==> config.mk <==
export PLATFORM = ihp-sg13g2
export DESIGN_NAME = axi_rd_burst_chop
export DESIGN_NICKNAME = d
export VERILOG_FILES = /design/src/rtl/axi_rd_burst_chop.sv
export SDC_FILE = /design/constraint.sdc
export NUM_CORES = 1
export LEC_CHECK = 0
export BUFFER_PORTS_ARGS = -buffer_cell sg13g2_buf_2
export CORE_MARGIN = 25
export CORE_UTILIZATION = 55
export CTS_CLUSTER_SIZE = 5
export DETAILED_ROUTE_END_ITERATION = 10
export PLACE_DENSITY = 0.86
export SLEW_MARGIN = 20
export SYNTH_ARGS = -nofsm -noshare
export SYNTH_HDL_FRONTEND = slang
export SYNTH_SLANG_ARGS = --single-unit
export TNS_END_PERCENT = 10
==> constraint.sdc <==
create_clock -name clock -period 3.3 [get_ports clock]
set_input_delay 0.33 -clock clock [delete_from_list [all_inputs] [get_ports clock]]
set_output_delay 0.33 -clock clock [all_outputs]
set_load 0.05 [all_outputs]
==> src/rtl/axi_rd_burst_chop.sv <==
`default_nettype none
// ============================================================================
// Module  : axi_rd_burst_chop
// Brief   : Splits AXI4 INCR read bursts into sub-bursts of at most CHOP_BEATS
//           beats and merges RLAST so the master sees one burst per AR.
// Rev     : 1.0
// ============================================================================
module axi_rd_burst_chop #(
   parameter int ADDRS        = 32,
   parameter int WIDTH        = 32,
   parameter int AXI_ID_WIDTH = 4,
   parameter int CHOP_BEATS   = 16,
   parameter int FLAG_DEPTH   = 16
) (
   input  logic                    clock,
   input  logic                    reset,
   input  logic                    s_arvalid_i,
   output logic                    s_arready_o,
   input  logic [ADDRS-1:0]        s_araddr_i,
   input  logic [AXI_ID_WIDTH-1:0] s_arid_i,
   input  logic [7:0]              s_arlen_i,
   input  logic [1:0]              s_arburst_i,
   output logic                    s_rvalid_o,
   input  logic                    s_rready_i,
   output logic                    s_rlast_o,
   output logic [1:0]              s_rresp_o,
   output logic [AXI_ID_WIDTH-1:0] s_rid_o,
   output logic [WIDTH-1:0]        s_rdata_o,
   output logic                    m_arvalid_o,
   input  logic                    m_arready_i,
   output logic [ADDRS-1:0]        m_araddr_o,
   output logic [AXI_ID_WIDTH-1:0] m_arid_o,
   output logic [7:0]              m_arlen_o,
   output logic [1:0]              m_arburst_o,
   input  logic                    m_rvalid_i,
   output logic                    m_rready_o,
   input  logic                    m_rlast_i,
   input  logic [1:0]              m_rresp_i,
   input  logic [AXI_ID_WIDTH-1:0] m_rid_i,
   input  logic [WIDTH-1:0]        m_rdata_i
);

   localparam int               MASKS   = WIDTH / 8;
   localparam int               PW      = (FLAG_DEPTH > 1) ? $clog2(FLAG_DEPTH) : 1;
   localparam logic [8:0]       C_CHOP  = 9'(CHOP_BEATS);
   localparam logic [ADDRS-1:0] C_STEP  = ADDRS'(CHOP_BEATS * MASKS);
   localparam logic [PW:0]      C_DEPTH = (PW + 1)'(FLAG_DEPTH);

   typedef enum logic [0:0] {
      ST_IDLE  = 1'b0,
      ST_ISSUE = 1'b1
   } state_t;

   state_t                  state_q, state_d;
   logic                    s_arready_q, s_arready_d;
   logic                    m_arvalid_q, m_arvalid_d;
   logic [ADDRS-1:0]        addr_q, addr_d;
   logic [AXI_ID_WIDTH-1:0] id_q, id_d;
   logic [8:0]              rem_q, rem_d;
   logic [7:0]              arlen_q, arlen_d;
   logic [FLAG_DEPTH-1:0]   flags_q, flags_d;
   logic [PW-1:0]           wr_q, wr_d, rd_q, rd_d;
   logic [PW:0]             cnt_q, cnt_d;

   logic w_ar_fire, w_final, w_push, w_pop_req, w_pop, w_empty, w_head;

   function automatic logic [7:0] sub_len(input logic [8:0] rem);
      return (rem > C_CHOP) ? 8'(C_CHOP - 9'd1) : 8'(rem - 9'd1);
   endfunction

   assign w_ar_fire = m_arvalid_q & m_arready_i;
   assign w_final   = (rem_q <= C_CHOP);
   assign w_push    = w_ar_fire;
   assign w_pop_req = m_rvalid_i & s_rready_i & m_rlast_i;
   assign w_empty   = (cnt_q == '0);
   assign w_pop     = w_pop_req & ~w_empty;
   assign w_head    = flags_q[rd_q];

   always_comb begin
      state_d     = state_q;
      s_arready_d = s_arready_q;
      m_arvalid_d = m_arvalid_q;
      addr_d      = addr_q;
      id_d        = id_q;
      rem_d       = rem_q;
      arlen_d     = arlen_q;
      flags_d     = flags_q;
      wr_d        = wr_q;
      rd_d        = rd_q;

      // Flag FIFO: one entry per issued sub-burst, set when it is the last one
      if (w_push) begin
         flags_d[wr_q] = w_final;
         wr_d          = wr_q + 1'b1;
      end
      if (w_pop) begin
         rd_d = rd_q + 1'b1;
      end
      cnt_d = cnt_q + {{PW{1'b0}}, w_push} - {{PW{1'b0}}, w_pop};

      case (state_q)
         ST_IDLE: begin
            s_arready_d = 1'b1;
            m_arvalid_d = 1'b0;
            if (s_arvalid_i && s_arready_q) begin
               addr_d      = s_araddr_i;
               id_d        = s_arid_i;
               rem_d       = {1'b0, s_arlen_i} + 9'd1;
               arlen_d     = sub_len({1'b0, s_arlen_i} + 9'd1);
               s_arready_d = 1'b0;
               state_d     = ST_ISSUE;
            end
         end
         ST_ISSUE: begin
            if (w_ar_fire && w_final) begin
               m_arvalid_d = 1'b0;
               s_arready_d = 1'b1;
               state_d     = ST_IDLE;
            end else begin
               if (w_ar_fire) begin
                  addr_d  = addr_q + C_STEP;
                  rem_d   = rem_q - C_CHOP;
                  arlen_d = sub_len(rem_q - C_CHOP);
               end
               // Valid can only rise here, never drop without a handshake:
               // occupancy cannot grow while a request is pending.
               m_arvalid_d = (cnt_d != C_DEPTH);
            end
         end
         default: state_d = ST_IDLE;
      endcase
   end

   always_ff @(posedge clock or negedge reset) begin
      if (!reset) begin
         state_q     <= ST_IDLE;
         s_arready_q <= 1'b0;
         m_arvalid_q <= 1'b0;
         addr_q      <= '0;
         id_q        <= '0;
         rem_q       <= '0;
         arlen_q     <= '0;
         flags_q     <= '0;
         wr_q        <= '0;
         rd_q        <= '0;
         cnt_q       <= '0;
      end else begin
         state_q     <= state_d;
         s_arready_q <= s_arready_d;
         m_arvalid_q <= m_arvalid_d;
         addr_q      <= addr_d;
         id_q        <= id_d;
         rem_q       <= rem_d;
         arlen_q     <= arlen_d;
         flags_q     <= flags_d;
         wr_q        <= wr_d;
         rd_q        <= rd_d;
         cnt_q       <= cnt_d;
      end
   end

   assign s_arready_o = s_arready_q;
   assign m_arvalid_o = m_arvalid_q;
   assign m_araddr_o  = addr_q;
   assign m_arid_o    = id_q;
   assign m_arlen_o   = arlen_q;
   assign m_arburst_o = 2'b01;

   assign s_rvalid_o  = m_rvalid_i;
   assign m_rready_o  = s_rready_i;
   assign s_rdata_o   = m_rdata_i;
   assign s_rid_o     = m_rid_i;
   assign s_rresp_o   = m_rresp_i;
   assign s_rlast_o   = m_rlast_i & w_head & ~w_empty;

   always @(posedge clock) begin
      if (reset && s_arvalid_i && s_arready_q)
         assert (s_arburst_i == 2'b01) else $error("axi_rd_burst_chop: non-INCR read burst");
      if (reset && w_pop_req)
         assert (!w_empty) else $error("axi_rd_burst_chop: RLAST with no outstanding sub-burst");
   end

endmodule
`default_nettype wire

-- Word-level counts from Yosys, hierarchy flattened
Cells that the tools add are included.
- bits in registers: 85
- latch bits: 0
- memory bits (writable): 0
- bits in read-only memories: 0
- input port bits: 91
- output and inout bits: 89
- word-level logic and storage cells: 72
- memories kept: 0
- add/sub/neg operators: 9
- $mul: 0
- divide/modulo/power cells: 0
- order comparisons: 6
- equal/unequal tests: 5
- shifts and indexed selects: 0
- mux-type cells: 27
- bitwise gates (word level): 8
- reductions and logical operators: 6
- operators by type and width (cell ; count):
    $mux W32 ; 3
    $pmux W32 S2 ; 1
    $mux W8 ; 5
    $add A32 B7 Y32 const B ; 1
    $mux W9 ; 3
    $gt A9 B5 Y1 const B ; 2
    $pmux W9 S2 ; 1
    $bwmux W16 ; 1
    $pmux W8 S2 ; 1
    $sub A8 B1 Y8 const B ; 2
    $lt A4 B5 Y1 const B ; 2
    $add A8 B1 Y9 const B ; 1
    $le A9 B5 Y1 const B ; 1
    $sub A9 B5 Y9 const B ; 1
    $add A4 B1 Y4 const B ; 2
    $mux W1 ; 7
    $and A1 B1 Y1 ; 6
    $pmux W1 S2 ; 3
    $add A5 B1 Y5 ; 1
    $logic_not A5 Y1 ; 1
    $ne A5 B5 Y1 const B ; 1
    $sub A5 B1 Y5 ; 1
    $bmux W1 S4 ; 1
    $demux W1 S4 ; 1
    other kinds (7) ; 12

-- Longest topological paths before layout
Gate-level depths: netlist (run 1).
- word-level depth: 7
- gate-level depth with buffers: 9
- mapped depth without buffers: 5

-- Least setup slack after synthesis (run 1)
OpenSTA, ideal clock, no wires.
- path kind: flip-flop to flip-flop
- from: reg addr_q[6], in the netlist m_araddr_o[6]
- to: reg addr_q[27], in the netlist m_araddr_o[27]
- setup time: 0.119 ns
- arrival: 1.415 ns
- data required time: 3.181 ns
- slack: 1.766 ns
- cell stages (with the launch flop): 9
- buffers on the path: 3
- clock period less this slack: 1.534 ns
- cell sequence: dfrbpq_1 buf_8 nand4_1 buf_4 or4_1 buf_4 nor4_2 mux2_1 a21o_1
- word-level cells in the longest chain between the ends: 4
- ends and longest elaborated chain (element ; RTL line ; source):
    start: declaration ; 57 ; logic [ADDRS-1:0] addr_q, addr_d;
    start signal: assignment ; 151 ; addr_q <= addr_d;
    $add A32 B7 Y32 ; 121 ; addr_d = addr_q + C_STEP;
    $mux W32 ; 120 ; if (w_ar_fire) begin
    $mux W32 ; 115 ; if (w_ar_fire && w_final) begin
    $pmux W32 S2 ; 101 ; case (state_q)
No other way between the ends. The select of a mux whose other input is x is not followed.
A chain may end at the register's enable or synchronous reset.

-- Worst setup path after layout (run 1)
- from: reg state_q
- to: reg addr_q[12], in the netlist m_araddr_o[12]
- word-level cells in the longest chain between the ends: 3
- elaborated cells on any way between the ends: 6
- those cells by class: eq/ne: 3; mux: 1; bitwise: 1; reduce/logical: 1
- ends and longest elaborated chain (element ; RTL line ; source):
    start: declaration ; 54 ; state_t state_q, state_d;
    start signal: assignment ; 148 ; state_q <= state_d;
    $not A1 Y1 (no line) ; -- ;
    $ne A2 B2 Y1 (no line) ; -- ;
    $reduce_and A3 Y1 (no line) ; -- ;
Several ways; a longest one is shown, not always the timed one.

==> summary.md, run 1 <==
| Metric | Value |
|---|---|
| Seq/Total Area, Yosys | `45.54%` |
| Boundary Pins | `180` |
| Failing checks | `fanout limit` |
| Gr usage total | `8.006%` |
| Routed wl Metal3 | `8054 um` |
| Most frequent CP cell | `buf_1` |
| Max-slew headroom | `82.40%` |
| Clk buf depth | `2` |
| Final WL | `18770 um` |
| Worst Path Class, Setup | `reg2reg` |
| Cells on worst reg2reg path | `9` |
| Post-route setup TNS | `0 ns` |
| RSZ-0062 raised after global routing | `false` |
| Grt total ovfl | `0` |
| Lkg Pwr | `427.5 nW` |
| Fillers | `812` |
| Critical Path, Cell by Cell | `buf_1 -> inv_4 -> nor4_1 -> a21o_1 -> buf_1 -> buf_1 -> buf_1 -> o21ai_1 -> a21oi_1` |
| CTS resizes | `0` |
| Worst hold stages | `2` |
| Status | `finished with violations` |
| Post-detail-place hpwl | `15030 um` |
| Required @ worst endpoint | `3.50 ns` |
| Cell with the most instances after synthesis | `dfrbpq_1` |
| Clock Skews | `0.004988 ns` |
| Max-fanout violation count | `1` |
| Die Width | `176.6 um` |
| Initial antenna violation count | `0` |
| Library cells used by synthesis | `38` |
| Final setup viols | `0` |
| # rows | `33` |
| Initial core utilization | `56.23%` |
| F_max | `501.8 MHz` |
| Synthesized flop and latch total | `82` |
| Cell accounting for the most synthesized area | `dfrbpq_1` |
| Ant diodes | `0` |
| CP max stage delay | `0.31 ns` |
| Max Cap Viol | `0` |
| Final hold vios | `0` |
| # H-tree levels | `4` |
| Critical-path top delay cell | `nor4_1` |
| Slew @ Worst Pin | `0.4412 ns` |
| CP arrival | `2.20 ns` |
| Post-synthesis cell count | `540` |
| Most used DFF post-synth | `dfrbpq_1` |
| Share of post-route cells with drive strength above 1 | `20.19%` |
| Cell Area, Placed | `9268 um^2` |
| Final RePlAce weighted congestion | `0.5355` |
| CTS tree | `done` |
| Synth top area share | `45.54%` |
| Core Area | `15690 um^2` |
| Hold Path End | `m_araddr_o[1]` |
| Synth warnings | `1` |
| Largest net degree at the start of global routing | `17` |
| Post-route setup slack | `1.307 ns` |
| Util after Layout | `62.06%` |
| CP bufs+invs | `5` |
| Vias in the first global route | `4286` |
| First DRT Iteration DRCs | `342` |
| Post-route cell area | `9736 um^2` |
| HP Start | `s_araddr_i[1]` |
| Worst setup SP type | `flip-flop` |
| Final nets | `703` |
| Max-slew violations | `0` |
| Setup repair bufs after CTS | `0` |
| Die height | `176.6 um` |
| Port Buffers | `99` |
| PwrDens | `469.3 nW/um^2` |
| CTS sink cnt | `82` |
| # DRC | `0` |
| Mapped cell area | `8822 um^2` |
| Post-Syn Nets | `631` |
| Post-Syn Area per Cell | `16.34 um^2` |
| WHS | `0.1924 ns` |
| Tmin final | `1.993 ns` |
| Reg clk slew, reported paths | `0.03 ns` |
| Via density | `6.649` |
| Number of CTS-inserted buffers | `17` |
| DR WL Metal4 | `818 um` |
| CTS root buf | `buf_4` |
| Wire length per cell | `30.08 um` |
| First-pass GRT wire length | `28600 um` |
| Crit path capture type | `flip-flop` |
| RR Startpoint | `state_q` |
| Area contributors post-synth | `dfrbpq_1 46%, mux2_1 6.8%, buf_1 5.5%` |
| Tapcells | `0` |
| Fin crit share | `60.39%` |
| CP max FO | `8` |
| Via count | `4149` |
| Top delay family on crit path | `buffers and inverters` |
| Worst skew pair latency | `0.33 ns` |
| Reg-to-reg setup timing slack | `1.31 ns` |
| Pre-CTS WS | `1.360 ns` |
| Drt first pass iters | `5` |
| Peak supply drop | `0.007768 V` |
| Metal2 wire length | `9856 um` |
| Final ANT Viol Nets | `0` |
| Commonest cells in the netlist | `82 x dfrbpq_1, 67 x buf_1, 40 x o21ai_1` |
| HP Class | `in2reg` |
| CTS Hold Bufs | `0` |
| Syn-to-layout area delta | `10.37%` |
| Worst R2R End | `m_araddr_o[12]` |
| Die ar. | `31200 um^2` |
-- final cells by class --
type	instances	area, um^2	area share (%)
clock inverter	14	76.20	0.7827
tie	2	14.52	0.1491
timing repair buffer	140	1198	12.30
clock buffer	17	391.9	4.025
sequential	82	4017	41.26
multi-input combinational	349	3925	40.31
inverter	20	114.3	1.174
-- worst register-to-register path, delay by kind of cell, from the launching register on --
family          cells  stage delay [ns]
flops               1             0.25
simple gates        1             0.31
compound gates      3             0.46
buf+inv             5             0.85
-- registers in the layout (all words and copies together) (netlist names) --
signal / count
m_araddr_o: 32
flags_q: 16
m_arlen_o: 5
cnt_q: 5
rd_q: 4
m_arvalid_o: 1
m_arid_o: 4
s_arready_o: 1
wr_q: 4
state_q: 1
rem_q: 9
-- cell families (layout without fill, tap and decap cells) --
family	Yosys count	after routing	synth area share, %
buf+inv	107	191	9.812
mux	38	38	8.948
xor+xnor	18	18	2.962
other cells	2	2	0.1646
simple gates	188	188	20.36
compound gates	105	105	12.21
flops	82	82	45.54
-- per-stage QoR --
stage | std cells | power (mW)
floorplan | 540 | 3.526
global placement | 593 | 3.842
global route | 624 | 4.810
finish | 624 | 4.569
CTS | 624 | 4.578
detailed placement | 593 | 3.928
-- power breakdown --
group | internal, mW | switching (mW) | total, mW
Clock | 0.378 | 0.268 | 0.646
Combinational | 0.653 | 1.04 | 1.70
Sequential | 1.92 | 0.304 | 2.23
-- worst max-delay path by stage --
stage / end / startpoint / depth (start not counted)
2_1_floorplan: m_araddr_o[27] / m_araddr_o[6] / 8
5_1_grt: m_araddr_o[12] / state_q / 9
4_1_cts: m_araddr_o[12] / state_q / 9
6_report: m_araddr_o[12] / state_q / 9
3_3_place_gp: m_araddr_o[9] / state_q / 9
3_5_place_dp: m_araddr_o[12] / state_q / 9
-- cells in the final DEF, fill, tap and decap left out, types with 5 or more instances in the layout --
cell type	instances
nor4_1	13
mux2_1	33
or4_1	9
or2_1	11
buf_2	100
a21o_1	12
dfrbpq_1	82
o21ai_1	40
and2_1	10
buf_8	16
inv_1	33
nand2_1	24
nor2_1	28
nand2b_1	12
nand3_1	37
mux4_1	5
a22oi_1	18
nor3_1	10
nand4_1	11
a21oi_1	26
and3_1	6
xnor2_1	14
a221oi_1	7
buf_1	40
-- routing by layer --
layer / global-route usage (%) / part of all wire [%]
Metal5: 0 / 0.20
Metal4: 0.4606 / 4.4
Metal3: 12.19 / 43
Metal2: 20.34 / 53
No activity file was read; power rests on OpenSTA's default activity.
==> inputs of run 2 (changes only) <==
--- a/config.mk
+++ b/config.mk
@@ -7,10 +7,10 @@
 export LEC_CHECK = 0
 export BUFFER_PORTS_ARGS = -buffer_cell sg13g2_buf_2
 export CORE_MARGIN = 25
-export CORE_UTILIZATION = 55
+export CORE_UTILIZATION = 52
 export CTS_CLUSTER_SIZE = 5
 export DETAILED_ROUTE_END_ITERATION = 10
-export PLACE_DENSITY = 0.86
+export PLACE_DENSITY = 0.82
 export SLEW_MARGIN = 20
 export SYNTH_ARGS = -nofsm -noshare
 export SYNTH_HDL_FRONTEND = slang
==> constraint.sdc (replaced) <==
create_clock -name clock -period 1.95 [get_ports clock]
set_input_delay 0.195 -clock clock [delete_from_list [all_inputs] [get_ports clock]]
set_output_delay 0.195 -clock clock [all_outputs]
set_load 0.05 [all_outputs]
==> run 2 against run 1 <==
Effect of this change: the flow still finishes with violations (fanout limit); cell area increased by 0.45%; sequential power rose by 70%; setup slack got worse by 1.0 ns; utilization shrank 3.3 points; via count up 1.1%; worst hold slack worse by 0.14 ns; combinational power grew 68%; critical endpoint is now s_rlast_o.
==> summary.md, run 2 (same netlist as run 1, synthesis figures left out) <==
| Metric | Value |
|---|---|
| Fin crit share | `84.62%` |
| First DRT Iteration DRCs | `284 (-17%)` |
| Worst Path Class, Setup | `reg2out` |
| CTS tree | `done` |
| HP Class | `in2reg` |
| Max-fanout violation count | `1 (unchanged)` |
| Die Width | `180.3 um (+2.0%)` |
| Status | `finished with violations` |
| CP max FO | `8 (unchanged)` |
| CTS resizes | `0 (unchanged)` |
| Grt total ovfl | `0 (unchanged)` |
| Initial core utilization | `52.96% (-3.3 points)` |
| First-pass GRT wire length | `29000 um (+1.4%)` |
| Slew @ Worst Pin | `0.3299 ns (-0.1114 ns)` |
| Hold Path End | `rem_q[0]` |
| Reg clk slew, reported paths | `0.04 ns (about the same)` |
| Max-slew violations | `0 (unchanged)` |
| Syn-to-layout area delta | `10.86%` |
| CP bufs+invs | `1 (-4)` |
| F_max | `606.0 MHz` |
| Required @ worst endpoint | `1.75 ns (-1.75 ns)` |
| Most frequent cells in the layout | `100 x buf_2, 82 x dfrbpq_1, 46 x buf_1, 40 x o21ai_1, 37 x nand3_1` |
| Multi-input logic area | `3925 um^2 (unchanged)` |
| # DRC | `0 (unchanged)` |
| Number of stages on the worst setup path | `4 (-5)` |
| Most frequent CP cell | `mux4_1` |
| Largest register FFs | `32 (unchanged)` |
| Commonest non-fill, non-tap cell in the layout | `buf_2` |
| Final nets | `709 (+0.85%)` |
| Post-route setup TNS | `0 ns (unchanged)` |
| Via count | `4194 (+1.1%)` |
| Final RePlAce weighted congestion | `0.5388 (+0.62%)` |
| Pre-CTS WS | `0.3968 ns (-0.9630 ns)` |
| Peak supply drop | `0.008319 V (+7.1%)` |
| Worst setup SP type | `flip-flop` |
| Max-slew headroom | `86.84% (+4.4 points)` |
| Worst R2R End | `m_araddr_o[8]` |
| CTS sink cnt | `82 (unchanged)` |
| Die ar. | `32490 um^2 (+4.1%)` |
| Largest net degree at the start of global routing | `17 (unchanged)` |
| Final setup viols | `0 (unchanged)` |
| Wire length per cell | `29.83 um (-0.80%)` |
| # H-tree levels | `4 (unchanged)` |
| Post-route setup slack | `0.2999 ns (-1.007 ns)` |
| Fillers | `860 (+5.9%)` |
| RSZ-0062 raised after global routing | `false` |
| Max Cap Viol | `0 (unchanged)` |
| Share of post-route cells with drive strength above 1 | `20.00% (-0.19 points)` |
| CTS root buf | `buf_4` |
| Initial antenna violation count | `0 (unchanged)` |
| Via density | `6.657 (+0.12%)` |
| Worst skew pair latency | `0.33 ns (about the same)` |
| PwrDens | `790.5 nW/um^2 (+68%)` |
| Drt first pass iters | `5 (unchanged)` |
| Core Area | `16660 um^2 (+6.2%)` |
| Final hold vios | `0 (unchanged)` |
| Port Buffers | `99 (unchanged)` |
| Number of CTS-inserted buffers | `17 (unchanged)` |
| Gr usage total | `7.693% (-0.31 points)` |
| Ant diodes | `0 (unchanged)` |
| CTS Hold Bufs | `0 (unchanged)` |
| RR Startpoint | `state_q` |
| FF+latch area | `4017 um^2 (unchanged)` |
| Final ANT Viol Nets | `0 (unchanged)` |
| CP max stage delay | `0.36 ns (+0.05 ns)` |
| Final WL | `18800 um (+0.15%)` |
| Clk buf depth | `2 (unchanged)` |
| Post-detail-place hpwl | `15030 um (about the same)` |
| Reg-to-reg setup timing slack | `0.36 ns (-0.95 ns)` |
| HP Start | `s_arlen_i[0]` |
| Boundary Pins | `180 (unchanged)` |
| Die height | `180.3 um (+2.0%)` |
| Lkg Pwr | `490.3 nW (+15%)` |
| Critical Path, Cell by Cell | `mux4_1 -> mux4_1 -> and3_1 -> buf_2` |
| Tapcells | `0 (unchanged)` |
| # rows | `34 (+3.0%)` |
| Critical-path top delay cell | `dfrbpq_1` |
| Tmin final | `1.650 ns` |
| Crit path capture type | `output port` |
| Failing checks | `fanout limit` |
| Setup repair bufs after CTS | `0 (unchanged)` |
| WHS | `0.05474 ns (-0.1376 ns)` |
| Cells on worst reg2reg path | `7 (-2)` |
| Top delay family on crit path | `multiplexers` |
| CP arrival | `1.46 ns (-0.74 ns)` |
| Worst hold stages | `2 (unchanged)` |
| Vias in the first global route | `4285 (-0.023%)` |
| Clock Skews | `0.006436 ns (+0.001449 ns)` |
==> run 2: metal layers <==
metal   wire [um]  global-route usage [%]  vias to the layer above  share of wire (%)
Metal1          -                       -                     2106                  -
Metal5         55                       0                        -               0.29
Metal4        840                  0.3648                        5                4.5
Metal2       9540                   18.90                     1945                 51
Metal3       8359                   12.26                      138                 44
==> run 2: cell type report <==
| cell class | count | share of cell area, % |
|---|---|---|
| sequential | 82 | 41.08 |
| clock buffer | 17 | 4.007 |
| timing repair buffer | 146 | 12.69 |
| multi-input combinational | 349 | 40.13 |
| clock inverter | 14 | 0.7792 |
| inverter | 20 | 1.169 |
| tie | 2 | 0.1484 |
==> run 2: worst max-delay path by stage <==
stage | from | to | slack, ns
after floorplan | m_araddr_o[6] | m_araddr_o[27] | 0.42
after global placement | state_q | m_araddr_o[7] | 0.43
after detailed placement | state_q | m_araddr_o[8] | 0.40
after CTS | rd_q[0] | s_rlast_o | 0.28
after global routing | state_q | m_araddr_o[11] | 0.19
final | rd_q[0] | s_rlast_o | 0.30
==> run 2: report_power, final <==
part           total, mW  switching [mW]  internal (mW)
Clock               1.10           0.459          0.640
Combinational       2.86            1.75           1.11
Sequential          3.78           0.524           3.25
==> run 2: per-stage QoR <==
stage	cells	area [um^2]	power [mW]	util [%]
floorplan	540	8822	5.967	-
global placement	599	9312	6.531	55.90
detailed placement	599	9312	6.647	55.90
CTS	630	9780	7.755	58.71
global route	630	9780	8.143	58.71
finish	630	9780	7.731	58.71
==> inputs of run 3 (changes only) <==
--- a/config.mk
+++ b/config.mk
@@ -7,10 +7,10 @@
 export LEC_CHECK = 0
 export BUFFER_PORTS_ARGS = -buffer_cell sg13g2_buf_2
 export CORE_MARGIN = 25
-export CORE_UTILIZATION = 52
+export CORE_UTILIZATION = 47
 export CTS_CLUSTER_SIZE = 5
 export DETAILED_ROUTE_END_ITERATION = 10
-export PLACE_DENSITY = 0.82
+export PLACE_DENSITY = 0.78
 export SLEW_MARGIN = 20
 export SYNTH_ARGS = -nofsm -noshare
 export SYNTH_HDL_FRONTEND = slang
==> constraint.sdc (replaced) <==
create_clock -name clock -period 1.3 [get_ports clock]
set_input_delay 0.13 -clock clock [delete_from_list [all_inputs] [get_ports clock]]
set_output_delay 0.13 -clock clock [all_outputs]
set_load 0.05 [all_outputs]
==> run 3 against run 2 <==
Effect of this change: the flow finishes with violations (fanout limit, setup timing); global-route usage is 0.15 points higher; highest routed layer is now Metal4; first-iteration DRC count is 48% higher; utilization is 0.068 points higher; count of clock-buffer cells in the layout rose by 1; die area rose by 7.6%; via count up 4.4%; worst hold slack lost 0.040 ns; total power is 57% higher; non-clock buffer count is 56 higher; sequential power is 46% higher; sequential share of layout area fell by 3.0 points; critical path type unchanged.
==> summary.md, run 3 (same netlist as run 1, synthesis figures left out) <==
| Metric | Value |
|---|---|
| Status | `finished with violations` |
| Failing checks | `fanout limit, setup timing` |
| Largest register FFs | `32 (unchanged)` |
| Worst Path Class, Setup | `reg2out` |
| Largest net degree at the start of global routing | `17 (unchanged)` |
| Required @ worst endpoint | `1.17 ns (-0.58 ns)` |
| Tmin final | `1.379 ns` |
| Placed cell count | `636 (+6.2%)` |
| RSZ-0062 raised after global routing | `true` |
| Max Cap Viol | `0 (unchanged)` |
| CTS sink cnt | `82 (unchanged)` |
| Initial antenna violation count | `0 (unchanged)` |
| CTS root buf | `buf_4` |
| Gr usage total | `7.847% (+0.15 points)` |
| Initial core utilization | `48.91% (-4.0 points)` |
| Final nets | `765 (+7.9%)` |
| Max-fanout violation count | `1 (unchanged)` |
| Worst setup SP type | `flip-flop` |
| Post-detail-place hpwl | `16470 um (+9.5%)` |
| Non-Filler Instances | `687 (+9.0%)` |
| Final hold vios | `0 (unchanged)` |
| # DRC | `0 (unchanged)` |
| Reg clk slew, reported paths | `0.04 ns (about the same)` |
| First-pass GRT wire length | `30980 um (+6.8%)` |
| Peak supply drop | `0.02248 V (+170%)` |
| Die height | `187 um (+3.7%)` |
| Number of CTS-inserted buffers | `17 (unchanged)` |
| CP max stage delay | `0.27 ns (-0.09 ns)` |
| Share of post-route cells with drive strength above 1 | `24.60% (+4.6 points)` |
| CTS tree | `done` |
| Crit path capture type | `output port` |
| Routed wl Metal3 | `9082 um (+8.6%)` |
| Setup repair bufs after CTS | `0 (unchanged)` |
| Die ar. | `34970 um^2 (+7.6%)` |
| Port Buffers | `99 (unchanged)` |
| Most frequent CP cell | `mux4_1` |
| Critical Path, Cell by Cell | `mux4_1 -> mux4_1 -> and3_1 -> buf_8` |
| Number of stages on the worst setup path | `4 (unchanged)` |
| Grt total ovfl | `0 (unchanged)` |
| Post-route setup slack | `-0.07891 ns (-0.3788 ns)` |
| HP Class | `in2reg` |
| Via count | `4380 (+4.4%)` |
| Top delay family on crit path | `multiplexers` |
| Critical-path top delay cell | `mux4_1` |
| Final setup viols | `1 (+1)` |
| CP max FO | `5 (-3)` |
| Clk buf depth | `2 (unchanged)` |
| CP bufs+invs | `1 (unchanged)` |
| # H-tree levels | `4 (unchanged)` |
| Worst hold stages | `3 (+1)` |
| Fin crit share | `106.1%` |
| Syn-to-layout area delta | `20.18%` |
| Tapcells | `0 (unchanged)` |
| Final WL | `20480 um (+8.9%)` |
| CP arrival | `1.25 ns (-0.21 ns)` |
| Via density | `6.376 (-4.2%)` |
| DR WL Metal4 | `680 um (-19%)` |
| First DRT Iteration DRCs | `419 (+48%)` |
| Clock Skews | `0.006181 ns (-0.0002553 ns)` |
| PwrDens | `1142 nW/um^2 (+44%)` |
| Core Area | `18040 um^2 (+8.3%)` |
| Max-slew headroom | `90.33% (+3.5 points)` |
| Die Width | `187 um (+3.7%)` |
| Drt first pass iters | `5 (unchanged)` |
| Boundary Pins | `180 (unchanged)` |
| Max-slew violations | `0 (unchanged)` |
| Final ANT Viol Nets | `0 (unchanged)` |
| Vias in the first global route | `4434 (+3.5%)` |
| Wire length per cell | `29.80 um (-0.11%)` |
| Worst skew pair latency | `0.34 ns (about the same)` |
| Total power | `12.10 mW (+57%)` |
| # rows | `35 (+2.9%)` |
| Slew @ Worst Pin | `0.2424 ns (-0.08749 ns)` |
| Final RePlAce weighted congestion | `0.5661 (+5.1%)` |
| Most frequent cells in the layout | `114 x buf_2, 72 x dfrbpq_1, 62 x buf_1, 40 x o21ai_1, 37 x nand3_1` |
| Lkg Pwr | `533.8 nW (+8.9%)` |
| Metal2 wire length | `10710 um (+12%)` |
| Commonest non-fill, non-tap cell in the layout | `buf_2` |
| Ant diodes | `0 (unchanged)` |
| Cells on worst reg2reg path | `6 (-1)` |
| F_max | `725.2 MHz` |
-- run 3: cell types whose count changed in the layout (fill, tap and decap cells not counted), sizes merged --
cell         change
buf             +38
dlygate4sd3     +19
-- run 3: worst min-delay path: stages --
cell     delay, ns
buf_2         0.06
a22oi_1       0.06
nand3_1       0.04
-- run 3: stage by stage --
stage	setup TNS, ns	instance area (um^2)	utilization, %	hold WS [ns]	setup WS, ns
after floorplan	-0.4002	8836	-	0.2270	-0.1298
after global placement	0	9682	53.68	0.2602	0.03624
after global routing	-0.4972	10600	58.78	0.002486	-0.1592
after CTS	-0.1052	10480	58.10	0.001377	-0.1052
final	-0.07891	10600	58.78	0.01493	-0.07891
after detailed placement	-0.02234	9682	53.68	0.2602	-0.02234
-- run 3: final timing paths --
kind                                start        endpoint  slack (ns)
max                               rd_q[0]       s_rlast_o       -0.08
min                        s_araddr_i[22]  m_araddr_o[22]        0.01
max reg2reg                 m_araddr_o[8]  m_araddr_o[29]        0.02
min reg2reg                       rd_q[3]         rd_q[3]        0.29
max in group asynchronous           reset        rem_q[4]        0.81
min in group asynchronous           reset   m_araddr_o[1]        0.03
-- run 3: report_power, final --
group	total, mW	switching, mW	internal [mW]
Sequential	5.53	0.628	4.90
Clock	1.67	0.699	0.969
Combinational	4.91	2.93	1.98
-- run 3: repair_timing --
| item | 4_1_cts | 5_1_grt |
|---|---|---|
| hold buffers | 18 | 1 |
| resized for setup | 6 | 19 |
| setup endpoints to repair | 5 | 41 |
| hold endpoints to repair | 18 | 1 |
| pin swaps | 1 | 9 |
-- run 3: routing by layer --
layer / vias up / track usage [%] / share of wire, %
Metal1: 2232 / - / -
Metal2: 2003 / 19.78 / 52
Metal3: 145 / 12.32 / 44
Metal4: 0 / 0.1298 / 3.3
Metal5: - / 0 / 0
-- run 3: cell type report --
| class | instances | area [um^2] |
|---|---|---|
| inverters | 20 | 114.3 |
| fillers | 955 | 7434 |
| clock buffers | 18 | 399.2 |
| multi-input cells | 349 | 4004 |
| flip-flops and latches | 82 | 4035 |
| repair buffers | 202 | 1958 |
| clock inverters | 14 | 76.20 |
| tie cells | 2 | 14.52 |
